File: src/rtl/alu_serial_slice_pkg.sv
// Shared op encodings, FSM state type and small helpers for the bit-serial ALU.
package alu_serial_slice_pkg;

    localparam logic [2:0] OP_ADD  = 3'b000;
    localparam logic [2:0] OP_XOR  = 3'b001;
    localparam logic [2:0] OP_AND  = 3'b010;
    localparam logic [2:0] OP_PASS = 3'b011;
    localparam logic [2:0] OP_SUB  = 3'b100;
    localparam logic [2:0] OP_OR   = 3'b101;

    typedef enum logic [1:0] {
        ST_IDLE = 2'd0,
        ST_RUN  = 2'd1,
        ST_DONE = 2'd2
    } state_t;

    // Only ADD and SUB drive the carry chain and overflow flag.
    function automatic logic op_is_arith(input logic [2:0] op);
        return (op == OP_ADD) || (op == OP_SUB);
    endfunction

endpackage

File: src/rtl/alu_serial_slice_if.sv
// Operand/result handshake bundle between the datapath controller and the serial ALU.
interface alu_serial_slice_if #(
    parameter int WIDTH = 8
);
    logic             in_valid;
    logic             in_ready;
    logic [WIDTH-1:0] a;
    logic [WIDTH-1:0] b;
    logic [2:0]       op;
    logic             ci;
    logic             out_valid;
    logic             out_ready;
    logic [WIDTH-1:0] r;
    logic             co;
    logic             v;
    logic             z;

    modport master (
        output in_valid, a, b, op, ci, out_ready,
        input  in_ready, out_valid, r, co, v, z
    );

    modport slave (
        input  in_valid, a, b, op, ci, out_ready,
        output in_ready, out_valid, r, co, v, z
    );
endinterface

File: src/rtl/alu_serial_slice_slice.sv
// Combinational SLICE-bit ALU slice: ripple sum/carry chain plus result mux.
// Latency: none. Backpressure: none (pure combinational).
// b arrives pre-inverted for SUB, so SUB and ADD share the adder path.
module alu_serial_slice_slice
    import alu_serial_slice_pkg::*;
#(
    parameter int SLICE = 2
) (
    input  logic [SLICE-1:0] a,
    input  logic [SLICE-1:0] b,
    input  logic [2:0]       op,
    input  logic             ci,
    output logic [SLICE-1:0] r,
    output logic             co
);
    logic [SLICE:0]   c;
    logic [SLICE-1:0] sum;

    always_comb begin
        c   = '0;
        sum = '0;
        c[0] = ci;
        for (int i = 0; i < SLICE; i++) begin
            sum[i]   = a[i] ^ b[i] ^ c[i];
            c[i+1]   = (a[i] & b[i]) | (c[i] & (a[i] ^ b[i]));
        end
    end

    // Reserved codes fall through to PASS A.
    always_comb begin
        r = a;
        case (op)
            OP_ADD, OP_SUB: r = sum;
            OP_XOR:         r = a ^ b;
            OP_AND:         r = a & b;
            OP_OR:          r = a | b;
            default:        r = a;
        endcase
    end

    assign co = op_is_arith(op) ? c[SLICE] : 1'b0;

endmodule

File: src/rtl/alu_serial_slice.sv
// Bit-serial ALU: WIDTH-bit ADD/SUB/XOR/AND/OR/PASS, SLICE bits per cycle, LSB slice first.
// Latency: result/flags valid NSLICE cycles after the accept edge.
// Backpressure: in_ready only in IDLE; result held in DONE until out_ready.
module alu_serial_slice
    import alu_serial_slice_pkg::*;
#(
    parameter int WIDTH = 8,
    parameter int SLICE = 2
) (
    input  logic              clk,
    input  logic              rst_n,
    alu_serial_slice_if.slave bus
);
    localparam int NSLICE = WIDTH / SLICE;
    localparam int CW     = (NSLICE > 1) ? $clog2(NSLICE) : 1;
    localparam logic [CW-1:0] LAST = CW'(NSLICE - 1);

    state_t                 state, state_nxt;
    logic [CW-1:0]          cnt;
    logic [WIDTH-1:0]       a_sh, b_sh, res_sh, b_eff, res_nxt, r_q;
    logic [WIDTH+SLICE-1:0] res_cat;
    logic [2:0]             op_q;
    logic                   carry_q, a_msb_q, b_msb_q;
    logic                   co_q, v_q, z_q;
    logic [SLICE-1:0]       slice_r;
    logic                   slice_co;
    logic                   accept, last;

    assign accept  = bus.in_valid && (state == ST_IDLE);
    assign last    = (cnt == LAST);
    assign b_eff   = (bus.op == OP_SUB) ? ~bus.b : bus.b;
    // New slice enters at the top; after NSLICE shifts the word is LSB-aligned.
    assign res_cat = {slice_r, res_sh};
    assign res_nxt = res_cat[WIDTH+SLICE-1:SLICE];

    alu_serial_slice_slice #(.SLICE(SLICE)) u_slice (
        .a  (a_sh[SLICE-1:0]),
        .b  (b_sh[SLICE-1:0]),
        .op (op_q),
        .ci (carry_q),
        .r  (slice_r),
        .co (slice_co)
    );

    always_ff @(posedge clk or negedge rst_n) begin
        if (!rst_n) state <= ST_IDLE;
        else        state <= state_nxt;
    end

    always_comb begin
        state_nxt = state;
        case (state)
            ST_IDLE: if (bus.in_valid)  state_nxt = ST_RUN;
            ST_RUN:  if (last)          state_nxt = ST_DONE;
            ST_DONE: if (bus.out_ready) state_nxt = ST_IDLE;
            default:                    state_nxt = ST_IDLE;
        endcase
    end

    always_ff @(posedge clk or negedge rst_n) begin
        if (!rst_n) begin
            cnt     <= '0;
            a_sh    <= '0;
            b_sh    <= '0;
            res_sh  <= '0;
            op_q    <= OP_ADD;
            carry_q <= 1'b0;
            a_msb_q <= 1'b0;
            b_msb_q <= 1'b0;
            r_q     <= '0;
            co_q    <= 1'b0;
            v_q     <= 1'b0;
            z_q     <= 1'b0;
        end else if (accept) begin
            a_sh    <= bus.a;
            b_sh    <= b_eff;
            op_q    <= bus.op;
            carry_q <= (bus.op == OP_ADD) ? bus.ci : (bus.op == OP_SUB);
            cnt     <= '0;
            a_msb_q <= bus.a[WIDTH-1];
            b_msb_q <= b_eff[WIDTH-1];
        end else if (state == ST_RUN) begin
            a_sh    <= a_sh >> SLICE;
            b_sh    <= b_sh >> SLICE;
            res_sh  <= res_nxt;
            carry_q <= slice_co;
            cnt     <= cnt + 1'b1;
            if (last) begin
                r_q  <= res_nxt;
                co_q <= slice_co;
                v_q  <= op_is_arith(op_q) && (a_msb_q == b_msb_q) && (res_nxt[WIDTH-1] != a_msb_q);
                z_q  <= (res_nxt == '0);
            end
        end
    end

    assign bus.in_ready  = (state == ST_IDLE);
    assign bus.out_valid = (state == ST_DONE);
    assign bus.r         = r_q;
    assign bus.co        = co_q;
    assign bus.v         = v_q;
    assign bus.z         = z_q;

endmodule
File: src/flat_wrapper.sv
// flat-port wrapper written by rule: the top's interface ports become plain ports
module alu_serial_slice_flat import alu_serial_slice_pkg::*;
#(
    parameter int WIDTH = 8,
    parameter int SLICE = 2
)
  (clk, rst_n, bus_in_valid, bus_a, bus_b, bus_op, bus_ci, bus_out_ready, bus_in_ready, bus_out_valid, bus_r, bus_co, bus_v, bus_z);
  alu_serial_slice_if #(.WIDTH(WIDTH)) bus_i ();
  input  logic clk;
  input  logic rst_n;
  input wire logic [$bits(bus_i.in_valid)-1:0] bus_in_valid;
  input wire logic [$bits(bus_i.a)-1:0] bus_a;
  input wire logic [$bits(bus_i.b)-1:0] bus_b;
  input wire logic [$bits(bus_i.op)-1:0] bus_op;
  input wire logic [$bits(bus_i.ci)-1:0] bus_ci;
  input wire logic [$bits(bus_i.out_ready)-1:0] bus_out_ready;
  output wire logic [$bits(bus_i.in_ready)-1:0] bus_in_ready;
  output wire logic [$bits(bus_i.out_valid)-1:0] bus_out_valid;
  output wire logic [$bits(bus_i.r)-1:0] bus_r;
  output wire logic [$bits(bus_i.co)-1:0] bus_co;
  output wire logic [$bits(bus_i.v)-1:0] bus_v;
  output wire logic [$bits(bus_i.z)-1:0] bus_z;
  assign bus_i.in_valid = bus_in_valid;
  assign bus_i.a = bus_a;
  assign bus_i.b = bus_b;
  assign bus_i.op = bus_op;
  assign bus_i.ci = bus_ci;
  assign bus_i.out_ready = bus_out_ready;
  assign bus_in_ready = bus_i.in_ready;
  assign bus_out_valid = bus_i.out_valid;
  assign bus_r = bus_i.r;
  assign bus_co = bus_i.co;
  assign bus_v = bus_i.v;
  assign bus_z = bus_i.z;
  alu_serial_slice #(.WIDTH(WIDTH), .SLICE(SLICE)) u_core (.clk(clk), .rst_n(rst_n), .bus(bus_i));
endmodule
File: config.mk
export PLATFORM = asap7
export DESIGN_NAME = alu_serial_slice_flat
export DESIGN_NICKNAME = d
export VERILOG_FILES = /design/src/rtl/alu_serial_slice_pkg.sv /design/src/rtl/alu_serial_slice_if.sv /design/src/rtl/alu_serial_slice_slice.sv /design/src/rtl/alu_serial_slice.sv /design/src/flat_wrapper.sv
export SDC_FILE = /design/constraint.sdc
export NUM_CORES = 1
export LEC_CHECK = 0
export BUFFER_PORTS_ARGS = -buffer_cell BUFx2_ASAP7_75t_R
export CAP_MARGIN = 20
export CORE_UTILIZATION = 25
export CORNER = TC
export DETAILED_ROUTE_END_ITERATION = 8
export GPL_TIMING_DRIVEN = 0
export PLACE_DENSITY = 0.41
export SLEW_MARGIN = 0
export SYNTH_ARGS = -nofsm -noshare
export SYNTH_HDL_FRONTEND = slang
export SYNTH_HIERARCHICAL = 1
export SYNTH_MINIMUM_KEEP_SIZE = 0
export SYNTH_SLANG_ARGS = --single-unit
export TNS_END_PERCENT = 1
File: constraint.sdc
# times in ps, capacitances in fF
create_clock -name clk -period 410 [get_ports clk]
set_clock_uncertainty 20 [all_clocks]
set_input_delay 41 -clock clk [delete_from_list [all_inputs] [get_ports clk]]
set_output_delay 41 -clock clk [all_outputs]
set_load 0.5 [all_outputs]
==> out/results.ini, run 1 <==
[die]
die_area_um2 = 184
die_h_um = 13.6
pin_count = 37
initial_core_util_pct = 25.6
core_region_area_um2 = 130
rows = 42
die_w_um = 13.6

[worst_setup_path]
crit_fanout = 4
cp.arrival_ps = 395
worst_ep_required_time_ps = 431
worstSetupStartpointType = flop
crit_type = reg -> reg
critPathCaptureType = flop

[clock_network]
insertion_delay_ps = 57
clkSlewWorstSetupHoldPaths_ps = 25
root_buffer = BUFx4
cts_tree = built
cts_buffers = 5
cts_resized = 0
postCtsSetupBuffers = 0
clockBufferDepth = 2
holdBufCountCts = 15
clkSinkCount = 43
htree_levels = 2

[layout]
syn_to_final_growth_pct = 26.8
fin_area_um2 = 42.4
fin_nets = 345
diodes = 0
final_util_pct = 32.5
layout-drive-gt1-share_pct = 35.4

[drt]
m4_length_um = 43
avgRoutedWirePerCell_um = 1.65
wl_m3_um = 322
wirelength_um = 665
drtIter0Drc = 46
vias_per_cell = 5.58
vias = 2250
dr.pass1.iters = 2
drc_errors = 0
wl_m2_um = 283
ant_nets = 0

[synthesis]
syn_area_um2 = 33.4
synth_cell_type_count = 34
ys_seq_area_share_pct = 48.8
avgSynthCellArea_um2 = 0.153
synth_top_flop_cell = DFFASRHQNx1
yosys_warnings = 34
synth_seq_cells = 43
synthCells = 218
async_reset_ff_share_pct = 100

[pwr]
p_sw_share_pct = 37.5
power_density_nw_per_um2 = 16100
seqPwrFrac_pct = 35.9
p_leak_uw = 0.0276
p_int_uw = 426
switchingPower_uw = 255
p_clk_share_pct = 11.9
combPwrFrac_pct = 52.2
ir_drop_mv = 2.51

[sta]
slew_headroom_pct = 39.7
period_minus_slack_ps = 374
finalHoldViolations = 2
worst_pin_slew_ps = 193
final.setup.tns_ps = 0
max_freq_mhz = 2670
rsz0062_at_grt = false
period_share_pct = 91.3
drv_slew = 0
whs_ps = -0.791
setup_viol_count_final = 0

[placement]
place_area_um2 = 40.3
numPortBuffers = 36
gp_congestion = 0.510
dp_hpwl_um = 496

[worst_hold_path]
hold_path.class = in -> async

[outcome]
violations = hold timing
status = complete, but fails checks

[job]
cap_violations = 0

[grt]
grt_max_degree = 44
grt_pass1_wl_um = 1060
globalRouteTotalUtil_pct = 4.71
grt-ovfl-total = 0
grt_pass1_vias = 2165

area by class of cell:
type	count	area, µm²
multi-input combinational	118	13.4
tap	84	2.45
sequential	43	16.3
buffer	9	1.60
fill	666	88.0
inverter	47	2.11
clock buffer	7	0.889
timing repair buffer	52	3.79
tie	43	1.88
power by group through the flow:
stage,clock network [µW],registers (µW),logic (µW)
2_1_floorplan,0,243,301
3_3_place_gp,0,249,356
3_5_place_dp,0,250,358
4_1_cts,82.8,246,361
5_1_grt,86.1,249,379
6_report,81.0,245,356
layout by cell type (no fill, tap or decap), types with 6 or more instances in the layout:
cell,synthesis,routed
NOR2x1,6,6
AO21x1,13,13
OA222x2,6,6
DFFASRHQNx1,43,43
AND2x2,7,7
INVx1,45,45
TIEHIx1,1,43
AND3x1,12,12
OAI21x1,7,7
NAND2x1,12,12
OA21x2,10,10
BUFx2,0,52
cell usage after synthesis, drive strengths merged, types with 3 or more instances:
master | instances | area share (%)
AND3 | 12 | 3.1
OAI21 | 7 | 2.4
XNOR2 | 4 | 1.9
AND2 | 9 | 2.7
AOI21 | 5 | 1.7
OA222 | 6 | 3.1
BUF | 9 | 4.8
NOR2 | 8 | 2.4
AO21 | 16 | 4.3
OR3 | 5 | 1.3
AND4 | 3 | 0.92
DFFASRHQN | 43 | 49
AOI211 | 3 | 1.6
INV | 47 | 6.3
NAND2 | 15 | 4.5
AO222 | 3 | 1.6
OA21 | 10 | 3.1
layer usage:
metal  track usage (%)  up-vias  part of all wire [%]
M5                1.40        0                   2.3
M3                9.33       79                    48
M1                   -      874                     -
M2                10.4     1278                    43
M7                   0        -                     0
M4                1.96       19                   6.5
M6                   0        0                     0
through the flow:
stage	total power (µW)	worst slack (ps)	cells
finish	682	35.8	403
detailed placement	608	33.1	380
global route	714	13.8	403
floorplan	544	66.5	260
global placement	606	35.0	380
CTS	690	28.0	402
cells by family (layout without fill, tap and decap cells):
family	after synthesis	count (layout)	share of synthesized area, %
other	1	43	0.131
XOR/XNOR	6	6	2.88
AO/OA/AOI/OAI	56	56	20.2
buffers and inverters	56	115	11.1
adder cells (fa/ha/maj)	2	2	1.22
flip-flops	43	43	48.8
AND/OR/NAND/NOR	54	54	15.7
final timing paths:
kind	startpoint	to	slack [ps]	cells past startpoint
max in group asynchronous	rst_n	u_core/b_sh[6]$_DFFE_PN0P_	336	1
hold / removal	rst_n	u_core/bus.r[3]$_DFFE_PN0P_	-0.8	1
hold reg to reg	u_core/a_sh[7]$_DFFE_PN0P_	u_core/a_sh[7]$_DFFE_PN0P_	37	1
min in group clk	bus_b[2]	u_core/b_sh[2]$_DFFE_PN0P_	2	4
setup reg to reg	u_core/a_sh[0]$_DFFE_PN0P_	u_core/bus.v$_DFFE_PN0P_	36	10
setup / recovery	u_core/a_sh[0]$_DFFE_PN0P_	u_core/bus.v$_DFFE_PN0P_	36	10
sequential cells by signal, indices dropped and copies added, names as in the netlist:
register	flops
u_core/bus.v	1
u_core/res_sh	6
u_core/bus.co	1
u_core/b_msb_q	1
u_core/cnt	2
u_core/op_q	3
u_core/a_msb_q	1
u_core/bus.z	1
u_core/state	2
u_core/bus.r	8
u_core/carry_q	1
u_core/b_sh	8
u_core/a_sh	8
critical path, cell delays in order (launching register included):
cell and delay, ps:
DFFASRHQNx1 68, INVx1 31, FAx1 24, INVx1 19, FAx1 37, AO32x1 36
AOI211x1 27, AND3x1 29, AO21x1 17, AND4x1 32, AO21x2 18
Power figures use the tool's default switching activity.
==> inputs of run 2 (changes only) <==
Settings changed: CORE_MARGIN set to 1.2.
==> run 2 against run 1 <==
Compared with the run above: the flow still finishes with violations (hold timing); register-to-register slack worse by 3 ps; non-clock buffer count grew 1; critical path depth did not move; global-route usage decreased by 0.30 points; sequential share of layout area down 0.12 points; die area rose by 6.0%; cell area up 0.31%; worst hold slack got worse by 2.2 ps; wire length down 0.15%; critical endpoint unchanged; largest cell class unchanged.
==> out/results.ini, run 2 (synthesis gave the netlist of run 1 again) <==
[outcome]
status = complete, but fails checks
violations = hold timing

[layout]
diodes = 0  ; unchanged
syn_to_final_growth_pct = 27.2
final_cell_mix = BUFx2 (53), INVx1 (45), DFFASRHQNx1 (43), TIEHIx1 (43), AO21x1 (13)
fin_nets = 346  ; +0.29%
layout_commonest_cell = BUFx2
layout-drive-gt1-share_pct = 35.8  ; +0.40 points
n_fill_cell = 679  ; +2.0%

[clock_network]
root_buffer = BUFx4
holdBufCountCts = 16  ; +1
postCtsSetupBuffers = 0  ; unchanged
cts_resized = 0  ; unchanged
cts_tree = built
clockBufferDepth = 2  ; unchanged
clkSlewWorstSetupHoldPaths_ps = 27  ; +2 ps
clkSinkCount = 43  ; unchanged
insertion_delay_ps = 59  ; +2 ps
htree_levels = 2  ; unchanged
cts_buffers = 5  ; unchanged

[grt]
grt-ovfl-total = 0  ; unchanged
grt_pass1_vias = 2142  ; -1.1%
globalRouteTotalUtil_pct = 4.40  ; -0.30 points
grt_max_degree = 44  ; unchanged
grt_pass1_wl_um = 1080  ; +1.7%

[die]
core_region_area_um2 = 130  ; unchanged
initial_core_util_pct = 25.6  ; unchanged
pin_count = 37  ; unchanged
rows = 42  ; unchanged
die_h_um = 14.0  ; +2.9%
die_area_um2 = 195  ; +6.0%
die_w_um = 14.0  ; +2.9%

[drt]
avgRoutedWirePerCell_um = 1.64  ; -0.64%
dr.pass1.iters = 3  ; +1
wl_m3_um = 316  ; -1.9%
m4_length_um = 49  ; +14%
vias = 2235  ; -0.67%
drtIter0Drc = 49  ; +6.5%
drc_errors = 0  ; unchanged
wirelength_um = 664  ; -0.15%
ant_nets = 0  ; unchanged
wl_m2_um = 281  ; -0.71%
vias_per_cell = 5.52  ; -1.2%

[worst_setup_path]
worst_ep_required_time_ps = 431  ; about the same
worstSetupStartpointType = flop
critPathSlowestCell = DFFASRHQNx1
regToRegEndpoint = u_core/bus.v$_DFFE_PN0P_
r2r-start = u_core/a_sh[0]$_DFFE_PN0P_
cpPeakStageDelay_ps = 67  ; about the same
crit_fanout = 4  ; unchanged
crit_chain = INVx1, FAx1, INVx1, FAx1, AO32x1, AOI211x1, AND3x1, AO21x1, AND4x1, AO21x2
cp.arrival_ps = 398  ; +3 ps
r2r_cells = 10  ; unchanged
critPathCaptureType = flop
crit_end = u_core/bus.v$_DFFE_PN0P_
startpoint = u_core/a_sh[0]$_DFFE_PN0P_
r2r_setup_slack_ps = 33  ; -3 ps
crit_type = reg -> reg

[sta]
finalHoldViolations = 15  ; +13
rsz0062_at_grt = false
slew_headroom_pct = 39.9  ; +0.19 points
max_freq_mhz = 2650  ; -0.75%
drv_slew = 0  ; unchanged
period_minus_slack_ps = 377  ; +2.84 ps
period_share_pct = 91.9  ; +0.69 points
whs_ps = -3.04  ; -2.24 ps
setup_viol_count_final = 0  ; unchanged
worst_pin_slew_ps = 192  ; -0.622 ps
final.setup.tns_ps = 0  ; unchanged

[pwr]
combPwrFrac_pct = 52.1  ; about the same
seqPwrFrac_pct = 35.9  ; about the same
p_sw_share_pct = 37.7  ; +0.25 points
total_power_uw = 683  ; +0.19%
p_leak_uw = 0.0277  ; +0.37%
p_clk_share_pct = 12.0  ; about the same
ir_drop_mv = 2.59  ; +3.4%
power_density_nw_per_um2 = 16100  ; -0.12%
p_int_uw = 425  ; -0.22%
switchingPower_uw = 258  ; +0.87%

[job]
cap_violations = 0  ; unchanged

[placement]
numPortBuffers = 36  ; unchanged
gp_congestion = 0.520  ; +1.9%
dp_hpwl_um = 497  ; +0.26%

[worst_hold_path]
hold_path.class = in -> async

run 2: cell types whose count changed in the layout (fill, tap and decap cells not counted):
| cell | before | now |
|---|---|---|
| BUFx8 | 1 | 2 |
| BUFx2 | 52 | 53 |
| INVx4 | 1 | 2 |
| BUFx10 | 1 | 0 |
run 2: routing by layer:
| layer | vias to the layer above | track usage (%) | share of wire [%] |
|---|---|---|---|
| M2 | 1266 | 9.74 | 42 |
| M7 | - | 0 | 0 |
| M3 | 73 | 8.56 | 48 |
| M5 | 0 | 1.23 | 2.4 |
| M1 | 877 | - | - |
| M4 | 19 | 2.01 | 7.4 |
| M6 | 0 | 0 | 0 |
run 2: worst min-delay path by stage:
stage | startpoint | to | slack (ps)
2_1_floorplan | rst_n | u_core/a_msb_q$_DFFE_PN0P_ | -0.2
3_3_place_gp | u_core/a_sh[7]$_DFFE_PN0P_ | u_core/a_sh[7]$_DFFE_PN0P_ | 37
3_5_place_dp | u_core/a_sh[7]$_DFFE_PN0P_ | u_core/a_sh[7]$_DFFE_PN0P_ | 38
4_1_cts | bus_out_ready | u_core/state[1]$_DFFE_PN0P_ | 0.08
5_1_grt | bus_op[0] | u_core/op_q[0]$_DFFE_PN0P_ | 0.7
6_report | rst_n | u_core/bus.r[3]$_DFFE_PN0P_ | -3
run 2: area by class of cell:
| type | instances | area, µm² | area share (%) |
|---|---|---|---|
| well taps | 84 | 2.45 | 5.76 |
| multi-input cells | 118 | 13.4 | 31.4 |
| plain buffers | 9 | 1.60 | 3.77 |
| inverters | 47 | 2.11 | 4.97 |
| flip-flops and latches | 43 | 16.3 | 38.3 |
| clock inverters | 1 | 0.0875 | 0.206 |
| tie cells | 43 | 1.88 | 4.42 |
| repair buffers | 53 | 3.86 | 9.09 |
| clock buffers | 7 | 0.860 | 2.02 |
run 2: power by group through the flow:
stage / combinational (µW) / clock [µW] / sequential, µW
after floorplan: 301 / 0 / 243
after global placement: 356 / 0 / 250
after detailed placement: 358 / 0 / 250
after CTS: 361 / 83.8 / 246
after global routing: 380 / 87.2 / 249
final: 356 / 82.2 / 245
run 2: critical path, delay by kind of cell (launching register included):
kind | cells | cell delay, ps
AOI/OAI and AO/OA | 4 | 97
adders and majority gates | 2 | 69
buffers and inverters | 2 | 46
DFF | 1 | 67
and+or+nand+nor | 2 | 59
run 2: stage by stage:
step	utilization, %	worst slack (ps)	hold WS [ps]	instances	instance area (µm²)
floorplan	-	66.5	-0.163	260	35.3
global placement	30.9	38.2	37.2	380	40.3
detailed placement	30.9	34.9	37.6	380	40.3
CTS	32.5	28.6	0.0811	404	42.4
global route	32.6	14.7	0.662	405	42.5
finish	32.6	33.0	-3.04	405	42.5
